## config.mk

```make
export PLATFORM = ihp-sg13g2
export DESIGN_NAME = mem_channel_arbiter_flat
export DESIGN_NICKNAME = d
export VERILOG_FILES = /design/src/rtl/mem_channel_arbiter_if.sv /design/src/rtl/mem_channel_arbiter.sv /design/src/flat_wrapper.sv
export SDC_FILE = /design/constraint.sdc
export NUM_CORES = 1
export LEC_CHECK = 0
export BUFFER_PORTS_ARGS = -buffer_cell sg13g2_buf_2
export CAP_MARGIN = 10
export CORE_AREA = 18 18 211 214
export DETAILED_ROUTE_END_ITERATION = 10
export DIE_AREA = 0 0 229 232
export PLACE_DENSITY = 0.83
export SETUP_SLACK_MARGIN = 0.3
export SLEW_MARGIN = 15
export SYNTH_ARGS = -nofsm -noshare
export SYNTH_HDL_FRONTEND = slang
export SYNTH_SLANG_ARGS = --single-unit
```

## constraint.sdc

```tcl
create_clock -name clk -period 3.6 [get_ports clk]
set_clock_uncertainty 0.2 [all_clocks]
set_input_delay 0.72 -clock clk [delete_from_list [all_inputs] [get_ports clk]]
set_output_delay 0.72 -clock clk [all_outputs]
set_load 0.01 [all_outputs]
```

## src/rtl/mem_channel_arbiter_if.sv

```systemverilog
// Bundle of consumer-side request/response lines and memory-channel lines for the arbiter.
// master = arbiter view (serves consumers, drives memory channels); slave = environment view.
// No storage here; timing and backpressure are defined by the arbiter itself.
interface mem_channel_arbiter_if #(
  parameter int ADDR_BITS     = 32,
  parameter int DATA_BITS     = 32,
  parameter int NUM_CONSUMERS = 4,
  parameter int NUM_CHANNELS  = 1
);
  // consumer side
  logic [NUM_CONSUMERS-1:0]                consumer_read_valid;
  logic [NUM_CONSUMERS-1:0][ADDR_BITS-1:0] consumer_read_address;
  logic [NUM_CONSUMERS-1:0]                consumer_read_ready;
  logic [NUM_CONSUMERS-1:0][DATA_BITS-1:0] consumer_read_data;
  logic [NUM_CONSUMERS-1:0]                consumer_write_valid;
  logic [NUM_CONSUMERS-1:0][ADDR_BITS-1:0] consumer_write_address;
  logic [NUM_CONSUMERS-1:0][DATA_BITS-1:0] consumer_write_data;
  logic [NUM_CONSUMERS-1:0]                consumer_write_ready;

  // memory channel side
  logic [NUM_CHANNELS-1:0]                 mem_read_valid;
  logic [NUM_CHANNELS-1:0][ADDR_BITS-1:0]  mem_read_address;
  logic [NUM_CHANNELS-1:0]                 mem_read_ready;
  logic [NUM_CHANNELS-1:0][DATA_BITS-1:0]  mem_read_data;
  logic [NUM_CHANNELS-1:0]                 mem_write_valid;
  logic [NUM_CHANNELS-1:0][ADDR_BITS-1:0]  mem_write_address;
  logic [NUM_CHANNELS-1:0][DATA_BITS-1:0]  mem_write_data;
  logic [NUM_CHANNELS-1:0]                 mem_write_ready;

  modport master (
    input  consumer_read_valid, consumer_read_address,
    input  consumer_write_valid, consumer_write_address, consumer_write_data,
    output consumer_read_ready, consumer_read_data, consumer_write_ready,
    output mem_read_valid, mem_read_address,
    output mem_write_valid, mem_write_address, mem_write_data,
    input  mem_read_ready, mem_read_data, mem_write_ready
  );

  modport slave (
    output consumer_read_valid, consumer_read_address,
    output consumer_write_valid, consumer_write_address, consumer_write_data,
    input  consumer_read_ready, consumer_read_data, consumer_write_ready,
    input  mem_read_valid, mem_read_address,
    input  mem_write_valid, mem_write_address, mem_write_data,
    output mem_read_ready, mem_read_data, mem_write_ready
  );
endinterface

```

## src/rtl/mem_channel_arbiter.sv

```systemverilog
// Round-robin share of NUM_CHANNELS memory channels among NUM_CONSUMERS load/store requesters.
// Latency: grant cycle, then mem valid next cycle; consumer ready the cycle after mem ready (>=3 cycles).
// Backpressure: mem valid held until mem ready; consumer ready held until the consumer drops its valid.
module mem_channel_arbiter #(
  parameter int ADDR_BITS     = 32,
  parameter int DATA_BITS     = 32,
  parameter int NUM_CONSUMERS = 4,
  parameter int NUM_CHANNELS  = 1
) (
  input logic                   clk,
  input logic                   reset,
  mem_channel_arbiter_if.master bus
);

  localparam int NC  = NUM_CONSUMERS;
  localparam int NCH = NUM_CHANNELS;
  localparam int PW  = (NC > 1) ? $clog2(NC) : 1;

  typedef enum logic [2:0] {
    IDLE,
    READ_WAIT,
    WRITE_WAIT,
    READ_RELAY,
    WRITE_RELAY
  } ch_state_e;

  ch_state_e            state_q [NCH];
  ch_state_e            state_d [NCH];
  logic [PW-1:0]        owner_q [NCH];
  logic [PW-1:0]        owner_d [NCH];
  logic [ADDR_BITS-1:0] addr_q  [NCH];
  logic [ADDR_BITS-1:0] addr_d  [NCH];
  logic [DATA_BITS-1:0] wdata_q [NCH];
  logic [DATA_BITS-1:0] wdata_d [NCH];
  logic [DATA_BITS-1:0] rdata_q [NCH];
  logic [DATA_BITS-1:0] rdata_d [NCH];
  logic [NC-1:0]        claim_q, claim_d;
  logic [PW-1:0]        rr_ptr_q, rr_ptr_d;

  // Scratch for the arbitration scan.
  logic [NC-1:0]        taken;
  logic [PW:0]          idx;
  logic [PW-1:0]        sel;
  logic [PW-1:0]        last_sel;
  logic                 found;
  logic                 any_grant;

  // Per-channel next state, round-robin grant and claim bookkeeping.
  always_comb begin
    claim_d   = claim_q;
    rr_ptr_d  = rr_ptr_q;
    // A claim released this cycle stays blocked until next cycle, so scan against the registered claims.
    taken     = claim_q;
    idx       = '0;
    sel       = '0;
    last_sel  = '0;
    found     = 1'b0;
    any_grant = 1'b0;
    for (int ch = 0; ch < NCH; ch++) begin
      state_d[ch] = state_q[ch];
      owner_d[ch] = owner_q[ch];
      addr_d[ch]  = addr_q[ch];
      wdata_d[ch] = wdata_q[ch];
      rdata_d[ch] = rdata_q[ch];
    end

    // Lower-index channels pick first; their grants are visible to higher channels via 'taken'.
    for (int ch = 0; ch < NCH; ch++) begin
      case (state_q[ch])
        IDLE: begin
          found = 1'b0;
          sel   = '0;
          for (int i = 0; i < NC; i++) begin
            idx = {1'b0, rr_ptr_q} + (PW+1)'(i);
            if (idx >= (PW+1)'(NC)) idx = idx - (PW+1)'(NC);
            if (!found && !taken[idx[PW-1:0]] &&
                (bus.consumer_read_valid[idx[PW-1:0]] || bus.consumer_write_valid[idx[PW-1:0]])) begin
              found = 1'b1;
              sel   = idx[PW-1:0];
            end
          end
          if (found) begin
            taken[sel]   = 1'b1;
            claim_d[sel] = 1'b1;
            owner_d[ch]  = sel;
            any_grant    = 1'b1;
            last_sel     = sel;
            if (bus.consumer_read_valid[sel]) begin
              state_d[ch] = READ_WAIT;
              addr_d[ch]  = bus.consumer_read_address[sel];
            end else begin
              state_d[ch] = WRITE_WAIT;
              addr_d[ch]  = bus.consumer_write_address[sel];
              wdata_d[ch] = bus.consumer_write_data[sel];
            end
          end
        end
        READ_WAIT: begin
          if (bus.mem_read_ready[ch]) begin
            rdata_d[ch] = bus.mem_read_data[ch];
            state_d[ch] = READ_RELAY;
          end
        end
        WRITE_WAIT: begin
          if (bus.mem_write_ready[ch]) state_d[ch] = WRITE_RELAY;
        end
        READ_RELAY: begin
          if (!bus.consumer_read_valid[owner_q[ch]]) begin
            state_d[ch]          = IDLE;
            claim_d[owner_q[ch]] = 1'b0;
          end
        end
        WRITE_RELAY: begin
          if (!bus.consumer_write_valid[owner_q[ch]]) begin
            state_d[ch]          = IDLE;
            claim_d[owner_q[ch]] = 1'b0;
          end
        end
        default: state_d[ch] = IDLE;
      endcase
    end

    if (any_grant) begin
      rr_ptr_d = (last_sel == PW'(NC - 1)) ? '0 : last_sel + PW'(1);
    end
  end

  // State registers; synchronous reset abandons any in-flight transaction.
  always_ff @(posedge clk) begin
    if (reset) begin
      for (int ch = 0; ch < NCH; ch++) begin
        state_q[ch] <= IDLE;
        owner_q[ch] <= '0;
        addr_q[ch]  <= '0;
        wdata_q[ch] <= '0;
        rdata_q[ch] <= '0;
      end
      claim_q  <= '0;
      rr_ptr_q <= '0;
    end else begin
      for (int ch = 0; ch < NCH; ch++) begin
        state_q[ch] <= state_d[ch];
        owner_q[ch] <= owner_d[ch];
        addr_q[ch]  <= addr_d[ch];
        wdata_q[ch] <= wdata_d[ch];
        rdata_q[ch] <= rdata_d[ch];
      end
      claim_q  <= claim_d;
      rr_ptr_q <= rr_ptr_d;
    end
  end

  logic [NC-1:0]                consumer_read_ready;
  logic [NC-1:0][DATA_BITS-1:0] consumer_read_data;
  logic [NC-1:0]                consumer_write_ready;
  logic [NCH-1:0]               mem_read_valid;
  logic [NCH-1:0][ADDR_BITS-1:0] mem_read_address;
  logic [NCH-1:0]               mem_write_valid;
  logic [NCH-1:0][ADDR_BITS-1:0] mem_write_address;
  logic [NCH-1:0][DATA_BITS-1:0] mem_write_data;

  // Outputs decode purely from registered state; idle fields read as zero.
  always_comb begin
    consumer_read_ready  = '0;
    consumer_read_data   = '0;
    consumer_write_ready = '0;
    mem_read_valid       = '0;
    mem_read_address     = '0;
    mem_write_valid      = '0;
    mem_write_address    = '0;
    mem_write_data       = '0;
    for (int ch = 0; ch < NCH; ch++) begin
      if (state_q[ch] == READ_WAIT) begin
        mem_read_valid[ch]   = 1'b1;
        mem_read_address[ch] = addr_q[ch];
      end
      if (state_q[ch] == WRITE_WAIT) begin
        mem_write_valid[ch]   = 1'b1;
        mem_write_address[ch] = addr_q[ch];
        mem_write_data[ch]    = wdata_q[ch];
      end
      for (int c = 0; c < NC; c++) begin
        if (owner_q[ch] == PW'(c)) begin
          if (state_q[ch] == READ_RELAY) begin
            consumer_read_ready[c] = 1'b1;
            consumer_read_data[c]  = rdata_q[ch];
          end
          if (state_q[ch] == WRITE_RELAY) consumer_write_ready[c] = 1'b1;
        end
      end
    end
  end

  assign bus.consumer_read_ready  = consumer_read_ready;
  assign bus.consumer_read_data   = consumer_read_data;
  assign bus.consumer_write_ready = consumer_write_ready;
  assign bus.mem_read_valid       = mem_read_valid;
  assign bus.mem_read_address     = mem_read_address;
  assign bus.mem_write_valid      = mem_write_valid;
  assign bus.mem_write_address    = mem_write_address;
  assign bus.mem_write_data       = mem_write_data;

endmodule

```

## src/flat_wrapper.sv

```systemverilog
// flat-port wrapper written by rule: the top's interface ports become plain ports
module mem_channel_arbiter_flat 
#(
  parameter int ADDR_BITS     = 32,
  parameter int DATA_BITS     = 32,
  parameter int NUM_CONSUMERS = 4,
  parameter int NUM_CHANNELS  = 1
)
  (clk, reset, bus_consumer_read_valid, bus_consumer_read_address, bus_consumer_write_valid, bus_consumer_write_address, bus_consumer_write_data, bus_consumer_read_ready, bus_consumer_read_data, bus_consumer_write_ready, bus_mem_read_valid, bus_mem_read_address, bus_mem_write_valid, bus_mem_write_address, bus_mem_write_data, bus_mem_read_ready, bus_mem_read_data, bus_mem_write_ready);
  mem_channel_arbiter_if #(.ADDR_BITS(ADDR_BITS), .DATA_BITS(DATA_BITS), .NUM_CONSUMERS(NUM_CONSUMERS), .NUM_CHANNELS(NUM_CHANNELS)) bus_i ();
  input logic clk;
  input logic reset;
  input wire logic [$bits(bus_i.consumer_read_valid)-1:0] bus_consumer_read_valid;
  input wire logic [$bits(bus_i.consumer_read_address)-1:0] bus_consumer_read_address;
  input wire logic [$bits(bus_i.consumer_write_valid)-1:0] bus_consumer_write_valid;
  input wire logic [$bits(bus_i.consumer_write_address)-1:0] bus_consumer_write_address;
  input wire logic [$bits(bus_i.consumer_write_data)-1:0] bus_consumer_write_data;
  output wire logic [$bits(bus_i.consumer_read_ready)-1:0] bus_consumer_read_ready;
  output wire logic [$bits(bus_i.consumer_read_data)-1:0] bus_consumer_read_data;
  output wire logic [$bits(bus_i.consumer_write_ready)-1:0] bus_consumer_write_ready;
  output wire logic [$bits(bus_i.mem_read_valid)-1:0] bus_mem_read_valid;
  output wire logic [$bits(bus_i.mem_read_address)-1:0] bus_mem_read_address;
  output wire logic [$bits(bus_i.mem_write_valid)-1:0] bus_mem_write_valid;
  output wire logic [$bits(bus_i.mem_write_address)-1:0] bus_mem_write_address;
  output wire logic [$bits(bus_i.mem_write_data)-1:0] bus_mem_write_data;
  input wire logic [$bits(bus_i.mem_read_ready)-1:0] bus_mem_read_ready;
  input wire logic [$bits(bus_i.mem_read_data)-1:0] bus_mem_read_data;
  input wire logic [$bits(bus_i.mem_write_ready)-1:0] bus_mem_write_ready;
  assign bus_i.consumer_read_valid = bus_consumer_read_valid;
  assign bus_i.consumer_read_address = bus_consumer_read_address;
  assign bus_i.consumer_write_valid = bus_consumer_write_valid;
  assign bus_i.consumer_write_address = bus_consumer_write_address;
  assign bus_i.consumer_write_data = bus_consumer_write_data;
  assign bus_consumer_read_ready = bus_i.consumer_read_ready;
  assign bus_consumer_read_data = bus_i.consumer_read_data;
  assign bus_consumer_write_ready = bus_i.consumer_write_ready;
  assign bus_mem_read_valid = bus_i.mem_read_valid;
  assign bus_mem_read_address = bus_i.mem_read_address;
  assign bus_mem_write_valid = bus_i.mem_write_valid;
  assign bus_mem_write_address = bus_i.mem_write_address;
  assign bus_mem_write_data = bus_i.mem_write_data;
  assign bus_i.mem_read_ready = bus_mem_read_ready;
  assign bus_i.mem_read_data = bus_mem_read_data;
  assign bus_i.mem_write_ready = bus_mem_write_ready;
  mem_channel_arbiter #(.ADDR_BITS(ADDR_BITS), .DATA_BITS(DATA_BITS), .NUM_CONSUMERS(NUM_CONSUMERS), .NUM_CHANNELS(NUM_CHANNELS)) u_core (.clk(clk), .reset(reset), .bus(bus_i));
endmodule
```

* Yosys cells after proc, flatten, opt, wreduce, memory -nomap -nowiden
Memories as Yosys holds them, arrays and structs flattened. Index checks and enable logic that the tools add are counted.
Storage, ports and cells: word-level logic and storage cells 190, bits in writable memories 101, output and inout port bits 234, bits of input ports 428, memories kept 5, bits in registers 6
Memory list:
- u_core.addr_q | depth 1, bits a word 32, read ports 1, clocked after Yosys merged registers in 0, write ports 1, line mem_channel_arbiter.sv:31 | logic [ADDR_BITS-1:0] addr_q [NCH];
- u_core.rdata_q | depth 1, bits a word 32, read ports 1, clocked after Yosys merged registers in 0, write ports 1, line mem_channel_arbiter.sv:35 | logic [DATA_BITS-1:0] rdata_q [NCH];
- u_core.wdata_q | depth 1, bits a word 32, read ports 1, clocked after Yosys merged registers in 0, write ports 1, line mem_channel_arbiter.sv:33 | logic [DATA_BITS-1:0] wdata_q [NCH];
- u_core.state_q | depth 1, bits a word 3, read ports 1, clocked after Yosys merged registers in 0, write ports 1, line mem_channel_arbiter.sv:27 | ch_state_e state_q [NCH];
- u_core.owner_q | depth 1, bits a word 2, read ports 1, clocked after Yosys merged registers in 0, write ports 1, line mem_channel_arbiter.sv:29 | logic [PW-1:0] owner_q [NCH];
Cells by class: equality and inequality tests 11, magnitude comparators 12, multiplexer cells 120, reductions and logical operators 29, $add $sub $neg 8, bitwise operators 3
Operators by type and width (number):
- $mux 32 | 22
- $bmux 32 s2 | 3
- $reduce_or 32->1 | 3
- $mux 1 | 47
- $mux 2 | 20
- $bmux 1 s2 | 15
- $lt 2x3->1 const B | 6
- $mux 3 | 6
- $pmux 3 s5 | 1
- $mux 4 | 3
- $pmux 4 s3 | 1
- $ge 3x3->1 const B | 3
- $logic_and 1x1->1 | 9
- $sub 2x1->2 const B | 4
- $logic_not 1->1 | 7
- $add 2x2->3 const B | 2
- $eq 2x2->1 const B | 3
- $eq 3x2->1 const B | 2
- $and 4x4->4 | 1
- $demux 1 s2 | 2
- $ge 2x1->1 const B | 2
- $logic_or 1x1->1 | 4
- $ne 2x2->1 const B | 2
- $not 4->4 | 1
- other kinds (14) | 14

* Depth between registers and ports, before layout
Gate-level depths: netlist of run 1.
depth in word-level cells 31, gate-level depth with buffers 11, mapped depth without buffers 7

* Least setup slack after synthesis of run 1
Ideal clock, no wire load.
kind input-to-reg, start in bus_consumer_read_valid[1], end mem u_core.wdata_q[0][14], setup slack 1.425 ns, arrival time 1.849 ns, cell stages on the path 10, library setup time 0.126 ns, buffers on the path 3, required time 3.274 ns, cell sequence or2_2 -> a221oi_1 -> o21ai_1 -> a22oi_1 -> buf_8 -> mux4_1 -> buf_8 -> buf_4 -> o21ai_1 -> a21oi_1
Between the ends: longest elaborated chain between the ends 27
RTL lines:
- start, declared | line flat_wrapper.sv:13 | input wire logic [$bits(bus_i.consumer_read_valid)-1:0] bus_consumer_read_valid;
- $bmux 1 s2 | line mem_channel_arbiter.sv:77 | (bus.consumer_read_valid[idx[PW-1:0]] || bus.consumer_write_valid[idx[PW-1:0]])) begin
- $mux 1 (implied by the code) | line mem_channel_arbiter.sv:77
- $logic_or 1x1->1 | line mem_channel_arbiter.sv:77
- $logic_and 1x1->1 | line mem_channel_arbiter.sv:76 | if (!found && !taken[idx[PW-1:0]] &&
- $mux 1 | line mem_channel_arbiter.sv:76
- $mux 1 | line mem_channel_arbiter.sv:69 | case (state_q[ch])
- $logic_not 1->1 | line mem_channel_arbiter.sv:76
- $logic_and 1x1->1 (2 in a row) | line mem_channel_arbiter.sv:76
- (+10 left out)
- $mux 2 | line mem_channel_arbiter.sv:76
- $mux 2 | line mem_channel_arbiter.sv:69
- $bmux 32 s2 or $bmux 1 s2 (tied branches) | line mem_channel_arbiter.sv:94, mem_channel_arbiter.sv:88
- $mux 32 (implied by the code) or $mux 1 (tied branches) | line mem_channel_arbiter.sv:94, mem_channel_arbiter.sv:88
- $mux 32 | line mem_channel_arbiter.sv:88 | if (bus.consumer_read_valid[sel]) begin
- $mux 32 * | line mem_channel_arbiter.sv:82 | if (found) begin
- $mux 32 * | line mem_channel_arbiter.sv:69
- $mux 32 (no source line) *
- end, declared | line mem_channel_arbiter.sv:33
Mark *: on every way between the ends. The rest lies on a longest branch, timed or not. The select of a mux whose other input is x is not followed.

* Worst setup path after layout of run 1
start in bus_consumer_read_valid[1], end mem u_core.addr_q[0][2]
Between the ends: longest elaborated chain between the ends 27
RTL lines:
- $bmux 1 s2 | line mem_channel_arbiter.sv:77
- $mux 1 (implied by the code) | line mem_channel_arbiter.sv:77
- $logic_or 1x1->1 | line mem_channel_arbiter.sv:77
- $logic_and 1x1->1 | line mem_channel_arbiter.sv:76
- $mux 1 | line mem_channel_arbiter.sv:76
- $mux 1 | line mem_channel_arbiter.sv:69
- $logic_not 1->1 | line mem_channel_arbiter.sv:76
- $logic_and 1x1->1 (2 in a row) | line mem_channel_arbiter.sv:76
- (+10 left out)
- $mux 2 | line mem_channel_arbiter.sv:76
- $mux 2 | line mem_channel_arbiter.sv:69
- $bmux 32 s2 (tied with other cells) | line mem_channel_arbiter.sv:93 | addr_d[ch] = bus.consumer_write_address[sel];
- $mux 32 (implied by the code) (tied with other cells) | line mem_channel_arbiter.sv:93
- $mux 32 | line mem_channel_arbiter.sv:88
- $mux 32 * | line mem_channel_arbiter.sv:82
- $mux 32 * | line mem_channel_arbiter.sv:69
- $mux 32 (no source line) *
- end, declared | line mem_channel_arbiter.sv:31
Marked as above.

==> results.yml, run 1 <==
outcome:
  status: "finished with violations"
  violations: "max-fanout violations"
pwr:
  totalPowerFinal_uw: 7941
  ir_drop_mv: 6.973
  p_per_area_mw_per_mm2: 339.8
  p_leak_uw: 1.029
setup_path:
  cp.arrival_ns: 2.85
  cp-start-kind: "primary input"
  critical_path_class: "in -> reg"
  critical_path_peak_fanout: 8
  rr_startpoint: "u_core.rr_ptr_q[0]"
  r2r-end: "u_core.addr_q[0][2]"
  rr_worst_depth: 11
  cp-end-kind: "flop"
  timing.reg2reg.setup_slack_ns: 1.01
  cp.required_ns: 3.55
floorplanning:
  die_h_um: 232
  ios: 662
  die-width_um: 229
  dieArea_mm2: 0.05313
  rows: 51
  core_mm2: 0.03711
  initial_core_util_pct: 42.99
  taps: 0
finish:
  nets: 2213
  diodes: 0
  drive_gt1_share_pct: 39.26
  syn2layout_area_growth_pct: 46.52
sta:
  slew_violations: 0
  drv_fanout: 1
  max_freq_ghz: 0.3445
  tns_ns: 0
  fin_crit_ns: 2.902
  worst_pin_slew_ns: 0.4005
  slew_headroom_pct: 84.03
  setup_viol: 0
  finalHoldViolCount: 0
  rsz0062_at_grt: "false"
  min_period_over_period_pct: 80.62
cts:
  htree_levels: 4
  clock_sinks: 107
  root_buffer: "buf_8"
  postCtsSetupRepairBufs: 0
  path_clk_slew_ns: 0.03
  cts.path.max_buffers: 2
  cts_buffers: 17
  cts_resized: 0
  cts_tree: "done"
  ctsHoldBuffers: 0
  clock_latency_ns: 0.30
yosys:
  yosysSeqAreaShare_pct: 32.86
  synth_top_area_share_pct: 32.86
  ys_types: 28
  yosysTopAreaCell: "dfrbpq_1"
  postSynthAreaPerCell_um2: 16.63
  ys_ff_latch: 107
  synth_warnings: 1
  postSynthCellCount: 959
  synthFlopType: "dfrbpq_1"
  syn_area_mm2: 0.01595
  yosys-top-cells-area: "dfrbpq_1 (33%), mux4_1 (24%), and2_1 (11%)"
placement:
  routabilityCongestion: 0.7180
  portBuffers: 661
  dp_hpwl_um: 53850
hold_path:
  hold_class: "reg -> reg"
  hp-start: "u_core.claim_q[3]"
  min_to: "u_core.claim_q[3]"
  hold_path_depth: 2
routing:
  drt-vias-per-instance: 5.837
  drc_errors: 0
  drtPass1Iterations: 5
  via_count: 10437
  ant_nets: 0
  first_iter_violations: 757
  wl_per_cell_um: 34.11
  drt_wl_total_um: 60980
global_routing:
  grt_pass1_vias: 10801
  track_usage_pct: 14.53
  antenna_found_initial: 0
  grt_max_degree: 17
  overflow: 0
  grt_pass1_wl_um: 85570
flow_run:
  cap_viol_max_count: 0
==> where the power goes <==
| part | total (uW) | switching (uW) | internal [uW] |
|---|---|---|---|
| clock | 1030 | 358 | 670 |
| combinational | 4580 | 2170 | 2420 |
| sequential | 2330 | 163 | 2160 |
| total | 7940 | 2690 | 5250 |
==> stage by stage <==
step	std cells	cell area, um^2	hold slack, ns	util (%)	setup slack, ns
floorplan	1065	16720	0.06966	-	1.425
global placement	1766	22590	0.08401	60.89	0.5305
detailed placement	1766	22590	0.08841	60.89	0.4252
CTS	1788	23370	0.09877	62.98	0.7064
global route	1788	23370	0.1285	62.98	0.5707
finish	1788	23370	0.1001	62.98	0.6976
==> flip-flops by register name, summed over array words and instances, names as in the netlist <==
signal and count:
u_core.addr_q 32, u_core.state_q 3, u_core.wdata_q 32, u_core.claim_q 4, u_core.rr_ptr_q 2, u_core.rdata_q 32
u_core.owner_q 2
==> worst max-delay path, stage by stage <==
cell and delay (ns):
buf_2 0.08, or2_2 0.16, a221oi_1 0.14, o21ai_1 0.08
a22oi_1 0.25, buf_1 0.29, buf_1 0.25, buf_1 0.22
buf_1 0.25, mux4_1 0.15, a21oi_1 0.07, a221oi_1 0.18
==> synth_stat cells (7+ instances only) <==
| cell | count |
|---|---|
| o21ai_1 | 42 |
| and2_1 | 198 |
| nor2b_1 | 7 |
| buf_2 | 23 |
| dfrbpq_1 | 107 |
| a221oi_1 | 36 |
| a21oi_1 | 95 |
| nand3_1 | 34 |
| buf_8 | 22 |
| inv_1 | 47 |
| a21oi_2 | 10 |
| nand2_1 | 107 |
| mux4_1 | 100 |
| buf_1 | 53 |
| nor2_1 | 48 |
==> per-layer routing <==
| layer | wire length (um) | GRT usage (%) | vias to the layer above |
|---|---|---|---|
| Metal1 | - | - | 5127 |
| Metal2 | 27840 | 32.47 | 4877 |
| Metal3 | 29150 | 24.40 | 405 |
| Metal4 | 3331 | 1.461 | 28 |
| Metal5 | 659 | 0.5479 | - |
==> cells by family (layout without fill, tap and decap cells) <==
| logic type | count (synthesis) | after routing | share of synthesized area (%) |
|---|---|---|---|
| compound gates | 187 | 187 | 12.25 |
| xor+xnor | 1 | 1 | 0.09100 |
| buf+inv | 150 | 873 | 9.032 |
| flops | 107 | 107 | 32.86 |
| mux | 100 | 100 | 23.89 |
| other cells | 1 | 107 | 0.04550 |
| simple gates | 413 | 413 | 21.83 |
==> worst max-delay path by stage <==
stage	end	slack [ns]	start
floorplan	u_core.wdata_q[0][14]	1.42	bus_consumer_read_valid[1]
global placement	u_core.addr_q[0][7]	0.53	bus_consumer_read_valid[1]
detailed placement	u_core.addr_q[0][2]	0.43	bus_consumer_read_valid[1]
CTS	bus_consumer_read_data[92]	0.71	u_core.state_q[0][1]
global route	bus_consumer_read_data[92]	0.57	u_core.state_q[0][1]
finish	u_core.addr_q[0][2]	0.70	bus_consumer_read_valid[1]
==> placed cells by master, fill, tap and decap left out, drive strengths merged, types with 3 or more instances in the layout <==
cell type | synthesis | routed
and2 | 198 | 198
nor2 | 49 | 49
nand2 | 108 | 108
inv | 47 | 52
nor2b | 7 | 7
a22oi | 4 | 4
nor4 | 3 | 3
a221oi | 36 | 36
mux4 | 100 | 100
a21oi | 105 | 105
nand2b | 5 | 5
nor3 | 5 | 5
o21ai | 42 | 42
dfrbpq | 107 | 107
nand3 | 34 | 34
tiehi | 1 | 107
buf | 103 | 821
==> final cells by class <==
class,instances,area (um^2)
repair buffers,804,7060
clock inverters,5,27.22
flip-flops and latches,107,5242
fillers,1896,13740
multi-input cells,701,9261
tie cells,107,776.6
clock buffers,17,749.3
inverters,47,255.8
Power figures use the tool's default switching activity.
==> run 2: changes to the inputs <==
Settings changed: CORE_AREA 18 18 211 214 to not set, CORE_UTILIZATION set to 41, DIE_AREA 0 0 229 232 to not set.
Clock period 3.6 ns to 2.4 ns, I/O delays scaled along.
==> run 2 against run 1 <==
  * The flow still finishes with violations (max-fanout violations)
  * Power rose by 57%
  * Worst hold slack is essentially flat
  * Sequential power rose by 50%
  * Critical path type unchanged
  * Critical endpoint is now u_core.addr_q[0][1]
  * Largest power group unchanged
  * Highest routed layer unchanged
==> results.yml, run 2 (synthesis results as in run 1) <==
outcome:
  status: "finished with violations"
  violations: "max-fanout violations"
routing:
  via_count: 10526
  first_iter_violations: 719
  drtPass1Iterations: 5
  drc_errors: 0
  ant_nets: 0
  wl_per_cell_um: 33.78
  drt_wl_total_um: 61710
  drt-vias-per-instance: 5.761
placement:
  dp_slack_ns: -0.06838
  portBuffers: 661
  place_area_mm2: 0.02308
  dp_hpwl_um: 53940
  routabilityCongestion: 0.7545
cts:
  cts_tree: "done"
  cts_buffers: 17
  clock_latency_ns: 0.30
  htree_levels: 4
  path_clk_slew_ns: 0.03
  cts.path.max_buffers: 2
  root_buffer: "buf_8"
  ctsHoldBuffers: 0
  clock_sinks: 107
floorplanning:
  rows: 51
  die-width_um: 232.2
  die_h_um: 232.2
  core_mm2: 0.03794
  dieArea_mm2: 0.05394
  initial_core_util_pct: 42.04
  taps: 0
  ios: 662
pwr:
  p_per_area_mw_per_mm2: 517.0
  ir_drop_mv: 8.577
  p_leak_uw: 1.051
sta:
  worst_pin_slew_ns: 0.2865
  slew_violations: 0
  slew_headroom_pct: 88.57
  min_period_over_period_pct: 84.85
  drv_fanout: 1
  fin_crit_ns: 2.036
  max_freq_ghz: 0.4911
  worst_slack_ns: 0.3636
  finalHoldViolCount: 0
  rsz0062_at_grt: "true"
  setup_viol: 0
setup_path:
  rr_worst_depth: 10
  timing.reg2reg.setup_slack_ns: 0.45
  cp.required_ns: 2.35
  cp.arrival_ns: 1.99
  cp-startpoint: "bus_consumer_read_valid[1]"
  critical_path_class: "in -> reg"
  cp-end-kind: "flop"
  critical_path_peak_fanout: 7
  r2r-end: "u_core.addr_q[0][1]"
  cp-start-kind: "primary input"
  rr_startpoint: "u_core.rr_ptr_q[0]"
  cp-endpoint: "u_core.addr_q[0][1]"
finish:
  mostFrequentLayoutCell: "buf_2"
  syn2layout_area_growth_pct: 51.38
  reg.largest.list: "u_core.addr_q x32, u_core.rdata_q x32, u_core.wdata_q x32"
  layout_common_cells: "buf_2 (700), and2_1 (197), buf_1 (110)"
  drive_gt1_share_pct: 42.36
  diodes: 0
  nets: 2252
  fill_cells: 1927
  final_area_mm2: 0.02415
flow_run:
  cap_viol_max_count: 0
global_routing:
  grt_pass1_vias: 10971
  track_usage_pct: 14.61
  overflow: 0
  grt_pass1_wl_um: 88190
  antenna_found_initial: 0
  grt_max_degree: 17
hold_path:
  hold_path_depth: 2
  hold_class: "reg -> reg"
run 2: worst min-delay path by stage:
| stage | from | slack [ns] | endpoint |
|---|---|---|---|
| 2_1_floorplan | u_core.claim_q[3] | 0.07 | u_core.claim_q[3] |
| 3_3_place_gp | u_core.claim_q[3] | 0.09 | u_core.claim_q[3] |
| 3_5_place_dp | u_core.claim_q[3] | 0.09 | u_core.claim_q[3] |
| 4_1_cts | u_core.claim_q[3] | 0.1 | u_core.claim_q[3] |
| 5_1_grt | bus_mem_read_data[4] | 0.12 | u_core.rdata_q[0][4] |
| 6_report | u_core.claim_q[3] | 0.1 | u_core.claim_q[3] |
run 2: where the power goes:
group	internal [uW]	switching, uW	total (uW)
sequential	3250	243	3490
combinational	4080	3380	7460
clock	1000	529	1530
run 2: routing by layer:
metal   track usage [%]  wire (um)  up-vias
Metal5           0.1473        208        -
Metal4           0.6858       2731        8
Metal3            24.49      29150      361
Metal2            34.11      29620     4963
Metal1                -          -     5194
run 2: worst max-delay path, cell delays in order:
cell,delay [ns]
buf_2,0.08
or2_2,0.16
a221oi_1,0.15
o21ai_1,0.07
a22oi_1,0.18
buf_2,0.16
buf_8,0.10
buf_2,0.15
mux4_1,0.23
nand2_1,0.09
a221oi_1,0.14
run 2: timing repair:
item	CTS	global route
endpoints found under the setup margin	214	190
setup buffers	8	4
gates resized for setup	19	24
pin swaps	2	1
run 2: per-stage QoR:
step           instances  setup TNS (ns)  total power (uW)  utilization, %  hold slack (ns)
2_1_floorplan       1065               0              9075               -          0.06966
3_3_place_gp        1793               0             10590           60.83          0.08832
3_5_place_dp        1793         -0.7629             10770           60.83          0.09127
4_1_cts             1823               0             12390           63.30          0.09963
5_1_grt             1827               0             13110           63.64           0.1207
6_report            1827               0             12480           63.64          0.09974
run 2: layout make-up:
cell class	count	area, um^2	share of cell area, %
inverter	47	257.6	1.067
multi-input combinational	701	9292	38.48
clock inverter	5	27.22	0.1127
tie	107	776.6	3.216
clock buffer	17	749.3	3.103
timing repair buffer	843	7800	32.30
sequential	107	5244	21.72
==> run 3: changes to the inputs <==
Settings changed: CORE_AREA set to 18 18 211 214, CORE_UTILIZATION 41 to not set, DIE_AREA set to 0 0 229 232.
Clock period 2.4 ns to 1.9 ns, I/O delays scaled along.
==> run 3 against run 2 <==
  * The run ends with max-fanout violations, negative setup slack unresolved
  * Combinational power rose by 110%
  * Critical path depth rose by 1
  * Core utilization rose by 16 points
  * Worst hold slack got worse by 0.048 ns
  * Power rose by 77%
  * Wire length rose by 37%
  * Die area fell by 1.5%
  * Sequential cell count did not move
  * Critical endpoint is now u_core.addr_q[0][29]
  * Largest cell class is now non-clock buffers
  * Largest power group unchanged
  * Highest routed layer unchanged
==> results.yml, run 3 (synthesis results as in run 1) <==
sta:
  worst_slack_ns: -0.09754
  rsz0062_at_grt: "true"
  slew_headroom_pct: 89.75
  slew_violations: 0
  whs_ns: 0.05186
  drv_fanout: 1
  min_period_over_period_pct: 105.1
  tns_ns: -1.015
  fin_crit_ns: 1.998
  finalHoldViolCount: 0
  worst_pin_slew_ns: 0.2571
  setup_viol: 46
  max_freq_ghz: 0.5006
pwr:
  p_per_area_mw_per_mm2: 744.1
  p_sw_share_pct: 33.13
  ir_drop_mv: 11.59
  p_leak_uw: 0.8736
  seq_power_share_pct: 20.2
  pwr-share-clk_pct: 9.0
  combPwrFrac_pct: 70.8
  intPower_uw: 14750
  switching_power_uw: 7310
finish:
  fill_cells: 1220
  reg.largest.list: "u_core.addr_q x32, u_core.rdata_q x32, u_core.wdata_q x32"
  regArea_mm2: 0.005256
  multiInputGateArea_mm2: 0.009712
  finalNonFillerCells: 1931
  final_util_pct: 79.90
  drive_gt1_share_pct: 51.94
  diodes: 0
  syn2layout_area_growth_pct: 85.88
  nets: 2356
  mostFrequentLayoutCell: "buf_2"
  layout_common_cells: "buf_2 (655), and2_1 (187), buf_8 (112)"
floorplanning:
  dieArea_mm2: 0.05313
  die-width_um: 229
  core_mm2: 0.03711
  rows: 51
  initial_core_util_pct: 42.99
  ios: 662
  taps: 0
  die_h_um: 232
cts:
  clock_sinks: 107
  cts_tree: "done"
  path_clk_slew_ns: 0.03
  cts.path.max_buffers: 2
  cts_buffers: 17
  root_buffer: "buf_8"
  htree_levels: 4
  clock_latency_ns: 0.30
placement:
  dp_slack_ns: -0.2876
  dpl.cell_count: 1830
  dp_hpwl_um: 55130
  portBuffers: 661
  routabilityCongestion: 0.7451
routing:
  wl_per_cell_um: 43.91
  via_count: 13018
  drt_wl_total_um: 84790
  ant_nets: 0
  drt-vias-per-instance: 6.742
  first_iter_violations: 1430
  drc_errors: 0
  drtPass1Iterations: 5
global_routing:
  grt_pass1_vias: 11795
  gr-usage-metal2_pct: 41.49
  grt_pass1_wl_um: 101000
  grt_max_degree: 17
  overflow: 0
  grt_use_metal3_pct: 25.92
  antenna_found_initial: 0
  grt_util_metal4_pct: 2.745
  top_usage_layer: "Metal2"
  track_usage_pct: 17.27
setup_path:
  critical_path_peak_fanout: 4
  cp.arrival_ns: 1.93
  cp-end-kind: "flop"
  cp-start-kind: "flop"
  critical_path_class: "reg -> reg"
  cp.required_ns: 1.83
outcome:
  status: "finished with violations"
  violations: "max-fanout violations, negative setup slack"
flow_run:
  cap_viol_max_count: 0
hold_path:
  hold_class: "in -> reg"
-- run 3: cell types whose count changed in the layout (fill, tap and decap cells not counted), sizes merged --
cell and delta:
buf +104
-- run 3: path summary, 6_finish.rpt --
| check | end | depth (start not counted) | slack [ns] | from |
|---|---|---|---|---|
| setup / recovery | u_core.addr_q[0][29] | 12 | -0.1 | u_core.rr_ptr_q[0] |
| hold / removal | u_core.rdata_q[0][30] | 3 | 0.05 | bus_mem_read_data[30] |
| setup reg to reg | u_core.addr_q[0][29] | 12 | -0.1 | u_core.rr_ptr_q[0] |
| hold reg to reg | u_core.wdata_q[0][13] | 2 | 0.11 | u_core.wdata_q[0][13] |
-- run 3: power groups by stage --
stage | Clock [uW] | Combinational (uW) | Sequential (uW)
floorplan | 0 | 7260 | 4290
global placement | 0 | 10100 | 4400
detailed placement | 0 | 10300 | 4430
CTS | 1970 | 13000 | 4410
global route | 2070 | 16100 | 4500
finish | 1980 | 15600 | 4460
-- run 3: worst max-delay path: stages, from the launching register on --
cell	delay, ns
dfrbpq_2	0.21
nor2b_2	0.09
a221oi_1	0.15
o21ai_1	0.09
a22oi_1	0.13
buf_1	0.10
buf_2	0.08
buf_8	0.08
buf_1	0.11
buf_2	0.14
mux4_1	0.18
nand2_1	0.06
a221oi_1	0.21
-- run 3: through the flow --
stage | total power [uW] | cell area (um^2)
after floorplan | 11550 | 16770
after global placement | 14540 | 24000
after detailed placement | 14770 | 24010
after CTS | 19390 | 27460
after global routing | 22700 | 29650
final | 22060 | 29650
-- run 3: timing repair --
item                       in CTS  in global routing
hold buffers                    0                  0
setup buffers                  45                 34
setup endpoints to repair     302                328
pin swaps                      84                 64
resized for setup             272                175
-- run 3: per-layer routing --
layer / vias up / wire [um]
Metal5: - / 612
Metal4: 49 / 11580
Metal1: 5424 / -
Metal2: 6273 / 38540
Metal3: 1272 / 34060
-- run 3: layout make-up --
cell class / count / share of cell area (%)
Tie cell: 107 / 2.619
Timing Repair Buffer: 947 / 43.29
Multi-Input combinational cell: 701 / 32.76
Inverter: 47 / 0.9853
Clock inverter: 5 / 0.09179
Clock buffer: 17 / 2.527
Sequential cell: 107 / 17.73
